**src/rtl/muldiv_pkg.sv**
```systemverilog
// rtl/muldiv_pkg.sv - shared types for the iterative multiply/divide unit
// Purpose: operation codes issued from Execute and the sequencer state encoding.
// Ports: none (package).
package muldiv_pkg;

  typedef enum logic [2:0] {
    MD_NONE  = 3'd0,
    MD_MULT  = 3'd1,
    MD_MULTU = 3'd2,
    MD_DIV   = 3'd3,
    MD_DIVU  = 3'd4,
    MD_MTHI  = 3'd5,
    MD_MTLO  = 3'd6
  } muldiv_op_t;

  typedef enum logic [1:0] {
    IDLE = 2'd0,
    MUL  = 2'd1,
    DIV  = 2'd2,
    FIX  = 2'd3
  } md_state_t;

endpackage

```
**src/rtl/muldiv_sequencer_if.sv**
```systemverilog
// rtl/muldiv_sequencer_if.sv - Execute/Decode side bundle of the multiply/divide unit
// Purpose: groups the op issue, hazard and HI/LO result signals.
// Ports (master = pipeline side, slave = muldiv unit):
//   startE, opE, srcaE, srcbE, flushE, hiloreqD  pipeline -> unit
//   stallMD, busy, done, hi, lo                  unit -> pipeline
interface muldiv_sequencer_if #(
  parameter int WIDTH = 32
);
  import muldiv_pkg::*;

  logic             startE;
  muldiv_op_t       opE;
  logic [WIDTH-1:0] srcaE;
  logic [WIDTH-1:0] srcbE;
  logic             flushE;
  logic             hiloreqD;
  logic             stallMD;
  logic             busy;
  logic             done;
  logic [WIDTH-1:0] hi;
  logic [WIDTH-1:0] lo;

  modport master (
    output startE, opE, srcaE, srcbE, flushE, hiloreqD,
    input  stallMD, busy, done, hi, lo
  );

  modport slave (
    input  startE, opE, srcaE, srcbE, flushE, hiloreqD,
    output stallMD, busy, done, hi, lo
  );

endinterface

```
**src/rtl/muldiv_datapath.sv**
```systemverilog
// rtl/muldiv_datapath.sv - shift-add multiply / restoring divide datapath
// Purpose: 2*WIDTH accumulator (product, or {remainder, quotient}), operand
//   register, shared WIDTH+1-bit add/subtract and final sign correction.
// Ports:
//   clk, reset        clock, synchronous active-high reset
//   load, step        load magnitudes / perform one iteration
//   is_div            selects divide behaviour for load, step and result
//   op_a, op_b        operand magnitudes (a = multiplicand/dividend, b = multiplier/divisor)
//   neg_hi, neg_lo    negate the corresponding result half (multiply uses neg_lo for all 2*WIDTH bits)
//   res_hi, res_lo    sign-corrected results, valid in the FIX cycle
module muldiv_datapath #(
  parameter int WIDTH = 32
) (
  input  logic             clk,
  input  logic             reset,
  input  logic             load,
  input  logic             step,
  input  logic             is_div,
  input  logic [WIDTH-1:0] op_a,
  input  logic [WIDTH-1:0] op_b,
  input  logic             neg_hi,
  input  logic             neg_lo,
  output logic [WIDTH-1:0] res_hi,
  output logic [WIDTH-1:0] res_lo
);

  logic [2*WIDTH-1:0] acc_q;
  logic [WIDTH-1:0]   mreg_q;

  logic [WIDTH:0]     shifted;
  logic [WIDTH-1:0]   addend;
  logic [WIDTH+1:0]   alu_y;
  logic               borrow;
  logic [2*WIDTH-1:0] acc_next;
  logic [2*WIDTH-1:0] prod_fix;
  logic [WIDTH-1:0]   quo;
  logic [WIDTH-1:0]   rem;

  // Divide: {rem, next dividend bit} is the trial minuend.
  assign shifted = acc_q[2*WIDTH-1:WIDTH-1];
  // Multiply: add the multiplicand only when the multiplier LSB is set.
  assign addend  = acc_q[0] ? mreg_q : '0;

  always_comb begin
    if (is_div) begin
      alu_y = {1'b0, shifted} - {2'b00, mreg_q};
    end else begin
      alu_y = {2'b00, acc_q[2*WIDTH-1:WIDTH]} + {2'b00, addend};
    end
  end

  assign borrow = alu_y[WIDTH+1];

  always_comb begin
    if (is_div) begin
      // Restore on borrow; the quotient bit enters at the LSB.
      acc_next = {(borrow ? shifted[WIDTH-1:0] : alu_y[WIDTH-1:0]),
                  acc_q[WIDTH-2:0], ~borrow};
    end else begin
      // Carry out of the add becomes the new MSB as the pair shifts right.
      acc_next = {alu_y[WIDTH:0], acc_q[WIDTH-1:1]};
    end
  end

  always_ff @(posedge clk) begin
    if (reset) begin
      acc_q  <= '0;
      mreg_q <= '0;
    end else if (load) begin
      acc_q  <= {{WIDTH{1'b0}}, (is_div ? op_a : op_b)};
      mreg_q <= is_div ? op_b : op_a;
    end else if (step) begin
      acc_q  <= acc_next;
    end
  end

  assign quo      = acc_q[WIDTH-1:0];
  assign rem      = acc_q[2*WIDTH-1:WIDTH];
  assign prod_fix = neg_lo ? ('0 - acc_q) : acc_q;

  always_comb begin
    if (is_div) begin
      res_lo = neg_lo ? ('0 - quo) : quo;
      res_hi = neg_hi ? ('0 - rem) : rem;
    end else begin
      res_lo = prod_fix[WIDTH-1:0];
      res_hi = prod_fix[2*WIDTH-1:WIDTH];
    end
  end

endmodule

```
**src/rtl/muldiv_sequencer.sv**
```systemverilog
// rtl/muldiv_sequencer.sv - multiply/divide sequencer and HI/LO owner for Execute
// Purpose: accepts MULT/MULTU/DIV/DIVU/MTHI/MTLO, runs WIDTH iterations plus a
//   FIX cycle on the datapath, writes HI/LO and requests a stall while busy.
// Ports:
//   clk, reset   clock, synchronous active-high reset (aborts any operation)
//   bus          muldiv_sequencer_if.slave: startE, opE, srcaE, srcbE, flushE,
//                hiloreqD in; stallMD, busy, done, hi, lo out
module muldiv_sequencer
  import muldiv_pkg::*;
#(
  parameter int WIDTH = 32
) (
  input  logic             clk,
  input  logic             reset,
  muldiv_sequencer_if.slave bus
);

  localparam int CW = $clog2(WIDTH);

  md_state_t        state_q, state_d;
  logic [CW-1:0]    count_q;
  logic             sa_q, sb_q, div_q;
  logic [WIDTH-1:0] hi_q, lo_q;

  logic             accept, op_mul, op_div, op_signed, b_zero;
  logic             sa_d, sb_d;
  logic [WIDTH-1:0] mag_a, mag_b;
  logic             load, step, fix_wr;
  logic             dp_div, neg_hi, neg_lo;
  logic [WIDTH-1:0] res_hi, res_lo;

  assign accept    = bus.startE & ~bus.flushE & (state_q == IDLE);
  assign op_mul    = (bus.opE == MD_MULT) | (bus.opE == MD_MULTU);
  assign op_div    = (bus.opE == MD_DIV)  | (bus.opE == MD_DIVU);
  assign op_signed = (bus.opE == MD_MULT) | (bus.opE == MD_DIV);
  assign b_zero    = (bus.srcbE == '0);

  // Divide by zero runs unsigned with no sign fix so hi ends up as raw srcaE.
  assign sa_d  = op_signed & bus.srcaE[WIDTH-1] & ~(op_div & b_zero);
  assign sb_d  = op_signed & bus.srcbE[WIDTH-1];
  // Negating 0x8000_0000 yields itself, which is its correct unsigned magnitude.
  assign mag_a = sa_d ? ('0 - bus.srcaE) : bus.srcaE;
  assign mag_b = sb_d ? ('0 - bus.srcbE) : bus.srcbE;

  always_comb begin
    state_d = state_q;
    load    = 1'b0;
    step    = 1'b0;
    fix_wr  = 1'b0;
    case (state_q)
      IDLE: begin
        if (accept && op_mul) begin
          state_d = MUL;
          load    = 1'b1;
        end else if (accept && op_div) begin
          state_d = DIV;
          load    = 1'b1;
        end
      end
      MUL, DIV: begin
        step = 1'b1;
        if (count_q == CW'(WIDTH - 1)) state_d = FIX;
      end
      FIX: begin
        fix_wr  = 1'b1;
        state_d = IDLE;
      end
      default: state_d = IDLE;
    endcase
  end

  always_ff @(posedge clk) begin
    if (reset) begin
      state_q <= IDLE;
      count_q <= '0;
      sa_q    <= 1'b0;
      sb_q    <= 1'b0;
      div_q   <= 1'b0;
      hi_q    <= '0;
      lo_q    <= '0;
    end else begin
      state_q <= state_d;
      if (load) begin
        count_q <= '0;
        sa_q    <= sa_d;
        sb_q    <= sb_d;
        div_q   <= op_div;
      end else if (step) begin
        count_q <= count_q + CW'(1);
      end
      if (accept && bus.opE == MD_MTHI) hi_q <= bus.srcaE;
      if (accept && bus.opE == MD_MTLO) lo_q <= bus.srcaE;
      if (fix_wr) begin
        hi_q <= res_hi;
        lo_q <= res_lo;
      end
    end
  end

  // The latched mode is stale during the load cycle, so use the incoming op then.
  assign dp_div = load ? op_div : div_q;
  assign neg_lo = sa_q ^ sb_q;
  assign neg_hi = div_q ? sa_q : (sa_q ^ sb_q);

  muldiv_datapath #(.WIDTH(WIDTH)) u_datapath (
    .clk    (clk),
    .reset  (reset),
    .load   (load),
    .step   (step),
    .is_div (dp_div),
    .op_a   (mag_a),
    .op_b   (mag_b),
    .neg_hi (neg_hi),
    .neg_lo (neg_lo),
    .res_hi (res_hi),
    .res_lo (res_lo)
  );

  assign bus.busy    = (state_q != IDLE);
  assign bus.done    = (state_q == FIX);
  assign bus.stallMD = bus.busy & bus.hiloreqD;
  assign bus.hi      = hi_q;
  assign bus.lo      = lo_q;

endmodule
```
**src/flat_wrapper.sv**
```systemverilog
// flat-port wrapper written by rule: the top's interface ports become plain ports
module muldiv_sequencer_flat import muldiv_pkg::*;
#(
  parameter int WIDTH = 32
)
  (clk, reset, bus_startE, bus_opE, bus_srcaE, bus_srcbE, bus_flushE, bus_hiloreqD, bus_stallMD, bus_busy, bus_done, bus_hi, bus_lo);
  muldiv_sequencer_if #(.WIDTH(WIDTH)) bus_i ();
  input  logic clk;
  input  logic reset;
  input wire logic [$bits(bus_i.startE)-1:0] bus_startE;
  input wire logic [$bits(bus_i.opE)-1:0] bus_opE;
  input wire logic [$bits(bus_i.srcaE)-1:0] bus_srcaE;
  input wire logic [$bits(bus_i.srcbE)-1:0] bus_srcbE;
  input wire logic [$bits(bus_i.flushE)-1:0] bus_flushE;
  input wire logic [$bits(bus_i.hiloreqD)-1:0] bus_hiloreqD;
  output wire logic [$bits(bus_i.stallMD)-1:0] bus_stallMD;
  output wire logic [$bits(bus_i.busy)-1:0] bus_busy;
  output wire logic [$bits(bus_i.done)-1:0] bus_done;
  output wire logic [$bits(bus_i.hi)-1:0] bus_hi;
  output wire logic [$bits(bus_i.lo)-1:0] bus_lo;
  assign bus_i.startE = bus_startE;
  assign bus_i.opE = bus_opE;
  assign bus_i.srcaE = bus_srcaE;
  assign bus_i.srcbE = bus_srcbE;
  assign bus_i.flushE = bus_flushE;
  assign bus_i.hiloreqD = bus_hiloreqD;
  assign bus_stallMD = bus_i.stallMD;
  assign bus_busy = bus_i.busy;
  assign bus_done = bus_i.done;
  assign bus_hi = bus_i.hi;
  assign bus_lo = bus_i.lo;
  muldiv_sequencer #(.WIDTH(WIDTH)) u_core (.clk(clk), .reset(reset), .bus(bus_i));
endmodule
```
**config.mk**
```make
export PLATFORM = asap7
export DESIGN_NAME = muldiv_sequencer_flat
export DESIGN_NICKNAME = d
export VERILOG_FILES = /design/src/rtl/muldiv_pkg.sv /design/src/rtl/muldiv_sequencer_if.sv /design/src/rtl/muldiv_datapath.sv /design/src/rtl/muldiv_sequencer.sv /design/src/flat_wrapper.sv
export SDC_FILE = /design/constraint.sdc
export NUM_CORES = 1
export LEC_CHECK = 0
export BUFFER_PORTS_ARGS = -buffer_cell BUFx2_ASAP7_75t_R
export CAP_MARGIN = 20
export CORE_AREA = 1 1 24.8 25
export CORNER = WC
export CTS_CLUSTER_DIAMETER = 20
export DETAILED_ROUTE_END_ITERATION = 10
export DIE_AREA = 0 0 25.8 26
export GPL_TIMING_DRIVEN = 0
export PLACE_DENSITY = 0.73
export SYNTH_ARGS = -nofsm -noshare
export SYNTH_HDL_FRONTEND = slang
export SYNTH_SLANG_ARGS = --single-unit
export TNS_END_PERCENT = 10
```
**constraint.sdc**
```tcl
# times in ps, capacitances in fF
create_clock -name clk -period 1260 [get_ports clk]
set_input_delay 63 -clock clk [delete_from_list [all_inputs] [get_ports clk]]
set_output_delay 63 -clock clk [all_outputs]
set_load 2 [all_outputs]
```
==> results of run 1 <==
logic make-up after synthesis:
| family | Yosys count |
|---|---|
| compound gates | 827 |
| fa+ha+maj | 39 |
| flops | 170 |
| xor+xnor | 252 |
| buf+inv | 419 |
| simple gates | 731 |
routing by layer:
metal | GRT usage | up-vias | share of wire
M1 | - | 8949 | -
M2 | 0.367 | 14000 | 0.32
M3 | 0.329 | 2681 | 0.47
M4 | 0.0722 | 349 | 0.18
M5 | 0.0492 | 12 | 0.041
M6 | 0.00102 | 0 | 0.0022
M7 | 0 | - | 0
cell type report:
| type | count | area (um^2) | share of cell area |
|---|---|---|---|
| multi-input combinational | 1849 | 210 | 0.680 |
| sequential | 170 | 49.6 | 0.160 |
| buffer | 257 | 18.9 | 0.0610 |
| timing repair buffer | 137 | 9.99 | 0.0323 |
| inverter | 162 | 7.09 | 0.0229 |
| clock buffer | 21 | 5.86 | 0.0189 |
| tap | 176 | 5.13 | 0.0166 |
| clock inverter | 11 | 2.41 | 0.00778 |
sequential cells by signal, summed over array words and instances (netlist names):
| register | flops |
|---|---|
| u_core.bus.hi | 32 |
| u_core.bus.lo | 32 |
| u_core.count_q | 5 |
| u_core.div_q | 1 |
| u_core.sa_q | 1 |
| u_core.sb_q | 1 |
| u_core.state_q | 2 |
| u_core.u_datapath.acc_q | 64 |
| u_core.u_datapath.mreg_q | 32 |
per-stage QoR:
step | total power [mW] | utilization | hold slack [ps] | setup slack [ps] | instance area [um^2]
finish | 0.559 | 0.548 | 21.2 | 156 | 309
global route | 0.569 | 0.548 | 18.9 | 127 | 309
global placement | 0.409 | 0.533 | 101 | 168 | 301
CTS | 0.552 | 0.548 | 16.0 | 164 | 309
detailed placement | 0.411 | 0.533 | 104 | 168 | 301
floorplan | 0.367 | - | 90.9 | 349 | 286
power breakdown:
group / total (mW) / internal (mW) / leakage [nW] / switching (mW)
sequential: 0.145 / 0.138 / 440 / 0.00740
combinational: 0.268 / 0.131 / 3680 / 0.134
clock: 0.145 / 0.0825 / 147 / 0.0628
total: 0.559 / 0.351 / 4270 / 0.204
cell usage after synthesis (35+ instances only):
library cell    n
OA21x2        111
XOR2x2         46
AND4x1         35
BUFx2         252
DFFHQNx1      170
OR3x1          88
OA211x2       142
XNOR2x2       203
AND3x1         74
AOI21x1        38
OAI21x1        52
NOR2x1         52
INVx1         162
AOI211x1       61
AO21x1        260
OR2x2          49
MAJx2          37
AND2x2        191
NAND2x1       172
critical path: stages (launching register included):
cell	delay, ps
DFFHQNx1	87
BUFx2	68
BUFx2	71
BUFx2	73
BUFx2	79
BUFx2	82
OR3x1	72
FAx1	57
INVx1	42
AO21x1	39
OA33x2	63
AOI21x1	30
OR2x2	45
AO21x1	65
AO21x1	43
XNOR2x2	56
AO21x1	32
OA211x2	48
BUFx2	30
how the worst max path moves through the flow:
stage                                              to  cells after the start  slack [ps]
after detailed placement  u_core.u_datapath.acc_q[63]                     18         168
after floorplan           u_core.u_datapath.acc_q[53]                     18         349
after global routing      u_core.u_datapath.acc_q[53]                     18         127
after CTS                 u_core.u_datapath.acc_q[53]                     18         164
final                     u_core.u_datapath.acc_q[53]                     18         156
after global placement    u_core.u_datapath.acc_q[63]                     18         168
==> results.cfg, run 1 <==
[setup_path]
critPathMaxFanout = 10
cp_data_required_time_ps = 1374
critical_path.startpoint = u_core.u_datapath.acc_q[0]
cp-end-kind = flop
cp.arrival_ps = 1219
reg2reg_slack_ps = 156
r2r_cells = 18
critical_path_class = reg -> reg
r2r_end = u_core.u_datapath.acc_q[53]
reg2reg_from = u_core.u_datapath.acc_q[0]
crit_path_start_kind = flop

[run_status]
outcome = completed

[layout]
syn_to_final_growth_pct = 8.18
mostFrequentLayoutCell = BUFx2
nets = 2668
n_fill_cell = 2998
antennaDiodeCount = 0
final_cell_mix = BUFx2, AO21x1, XNOR2x2
final_layout_size_suffix_gt1_frac = 0.486
instances_no_fill = 2783

[synthesis]
synth-seq-cells = 170
syn_area_um2 = 286
synth_area_leaders = DFFHQNx1, XNOR2x2, AO21x1, BUFx2, AND2x2
syn-instance-count = 2438
avgSynthCellArea_um2 = 0.117
synth_nets = 2512
async_flop_share = 0
synthAdderAreaFrac = 0.0184
ys_seq_area_frac = 0.173
synthFlopType = DFFHQNx1
yosysTopAreaCellShare = 0.173
synth_compound_area_frac = 0.343
yosysTopAreaCell = DFFHQNx1
yosys.area_share.simple = 0.233
synth_comb_area_leader = compound AO/OA/AOI/OAI gates
synthDistinctLibCells = 43
synth_xor_area_frac = 0.141
yosysWarnings = 1

[detailed_routing]
wl_m4_mm = 1.69
drc = 0
first_iter_violations = 730
first_pass_iters = 4
vias = 26000
drt-total-wl_mm = 9.65
ant_nets = 0
wl_m3_mm = 4.49
wl_per_cell_um = 3.47
drt-m2-wl_mm = 3.06
routed_via_density = 9.34

[placement]
place_inst = 2751
port_buffers = 137
dp_hpwl_mm = 7.76
gp_congestion = 0.695

[hold_path]
whs_path_depth = 3
min_path_type = in -> reg
holdPathEnd = u_core.u_datapath.acc_q[30]
worstHoldStart = bus_srcaE[30]

[clocking]
cts_root_buf = BUFx8
insertion_delay_ps = 124
ctsHoldBuffers = 0
cts_buffers = 17
tritoncts = built
cts-resized-gates = 0
cts_setup_buffers = 0
htree_levels = 4
clock_sink_count = 170
path_clk_slew_ps = 22
clock_path_buffers = 2

[grt]
grt_pass1_wl_mm = 13.6
grt.overflow.total = 0
grt_usage = 0.168
first_global_vias = 22400
grt_max_degree = 17

[power]
power_density_mw_per_mm2 = 1810
vdd_drop_max_uv = 1210
p_leak_nw = 4270

[timing]
skew_ps = 12.1
fin_crit_ps = 1104
maxSlewViolCount = 0
post-route-period-util = 0.877
relSlewSlack = 0.499
rsz0062_at_grt = false
setup_viol = 0
fin_tns_setup_ps = 0
max_freq_mhz = 905
finalHoldViolations = 0
tightest_slew_ps = 160

[floorplanning]
initial_core_util = 0.507
core_um2 = 565
rows = 88
die_area_um2 = 671
die-width_um = 25.8
die_y_um = 26
io_pins = 139

[run]
maxCapViolCount = 0
Note: power is estimated with default switching activity, not from simulation.
==> run 2: changes to the inputs <==
CAP_MARGIN = not set   (was 20)
CORE_AREA = 1 1 34.6 18.1   (was 1 1 24.8 25)
DIE_AREA = 0 0 35.6 19.1   (was 0 0 25.8 26)
MAX_ROUTING_LAYER = M5   (was not set)
==> run 2 against run 1 <==
First-iteration DRC count up 41%. Non-clock buffer count did not move. Total power is 2.6% higher. Final cell count decreased by 0.65%. Cell area down 0.41%. Critical endpoint is now u_core.u_datapath.acc_q[63]. Largest cell class unchanged.
==> results.cfg, run 2 (same netlist as run 1, synthesis figures left out) <==
[clocking]
insertion_delay_ps = 129
ctsHoldBuffers = 0
cts-resized-gates = 0
path_clk_slew_ps = 21
tritoncts = built
cts_buffers = 17
clock_path_buffers = 2
htree_levels = 4
clock_sink_count = 170
cts_setup_buffers = 0
cts_root_buf = BUFx8

[setup_path]
critPathMaxFanout = 10
path_buf_inv = 7
cp.arrival_ps = 1293
critical_path_class = reg -> reg
crit_top_cell = BUFx2
cp_slowest_cell = BUFx2
crit_chain = BUFx2 > BUFx2 > BUFx2 > BUFx2 > BUFx2 > OR3x1 > FAx1 > INVx1 > OA21x2 > OR3x1 > AOI21x1 > OR2x2 > AO21x1 > AO21x1 > AO221x1 > AO21x1 > OA211x2 > BUFx2
cp_data_required_time_ps = 1371
crit_family = buffers and inverters
cp-end-kind = flop
crit_path_start_kind = flop
max_stage_delay_ps = 106

[layout]
n_fill_cell = 2948
nets = 2668
mostFrequentLayoutCell = BUFx2
multi_input_area_um2 = 210
syn_to_final_growth_pct = 7.74
regArea_um2 = 49.6
largest_register_ffs = 64
final_cell_mix = BUFx2, AO21x1, XNOR2x2
antennaDiodeCount = 0
final_layout_size_suffix_gt1_frac = 0.486
regMostFlops = u_core.u_datapath.acc_q
instances_no_fill = 2765

[floorplanning]
core_um2 = 570
die_area_um2 = 680
die-width_um = 35.6
die_y_um = 19.1
rows = 63
initial_core_util = 0.501
io_pins = 139

[detailed_routing]
drc = 0
highest_layer = M5
ant_nets = 0
drt-total-wl_mm = 10.8
vias = 27400
wl_m4_mm = 3.07
first_pass_iters = 5
drt-m2-wl_mm = 3.72
wl_per_cell_um = 3.91
routed_via_density = 9.91
first_iter_violations = 1030
wl_m3_mm = 3.86

[placement]
gp_congestion = 0.843
place_inst = 2733
dp_hpwl_mm = 8.83
port_buffers = 137

[hold_path]
min_path_type = in -> reg

[power]
p_leak_nw = 4280
vdd_drop_max_uv = 989
power_uw = 574
power_density_mw_per_mm2 = 1860

[timing]
maxSlewViolCount = 0
post-route-period-util = 0.938
holdWs_ps = 16.8
max_freq_mhz = 846
skew_ps = 17.0
tightest_slew_ps = 159
fin_tns_setup_ps = 0
finalHoldViolations = 0
fin_crit_ps = 1182
setup_viol = 0
rsz0062_at_grt = false
relSlewSlack = 0.503

[grt]
grt_max_degree = 17
grt.overflow.total = 0
grt_usage = 0.239
grt_pass1_wl_mm = 14.8
first_global_vias = 22000

[run_status]
outcome = completed

[run]
maxCapViolCount = 0
[run 2: where the power goes]
group	total [mW]	internal [mW]	switching [mW]
sequential	0.147	0.137	0.00899
clock	0.150	0.0887	0.0613
combinational	0.277	0.131	0.142
total	0.574	0.357	0.213
[run 2: layout make-up]
class                      instances  share of cell area
sequential                       170               0.161
timing repair buffer             137              0.0324
tap                              158              0.0150
clock buffer                      23              0.0208
inverter                         162              0.0230
multi-input combinational       1849               0.683
buffer                           257              0.0612
clock inverter                     9             0.00364
[run 2: final timing paths]
path	start	end	slack, ps	cells after the start
hold / removal	bus_srcbE[31]	u_core.u_datapath.acc_q[31]	17	4
setup / recovery	u_core.u_datapath.acc_q[0]	u_core.u_datapath.acc_q[63]	78	18
hold reg to reg	u_core.count_q[1]	u_core.count_q[1]	105	2
setup reg to reg	u_core.u_datapath.acc_q[0]	u_core.u_datapath.acc_q[63]	78	18
[run 2: worst reg2reg max path, stage delays in order, from the launching register on]
cell and delay [ps]:
DFFHQNx1 88, BUFx2 77, BUFx2 79, BUFx2 94
BUFx2 100, BUFx2 107, OR3x1 65, FAx1 44
INVx1 47, OA21x2 44, OR3x1 36, AOI21x1 29
OR2x2 47, AO21x1 71, AO21x1 72, AO221x1 56
AO21x1 32, OA211x2 55, BUFx2 30
[run 2: metrics by stage]
stage	setup slack, ps	utilization	cell area [um^2]
6_report	77.8	0.540	308
5_1_grt	80.7	0.540	308
4_1_cts	118	0.540	308
3_5_place_dp	130	0.527	301
3_3_place_gp	128	0.527	301
2_1_floorplan	349	-	286
[run 2: layer usage]
metal  GRT usage  vias up
M7             -        -
M6             -        0
M5        0.0160        0
M4         0.163      382
M3         0.271     3734
M2         0.464    14300
M1             -     8949
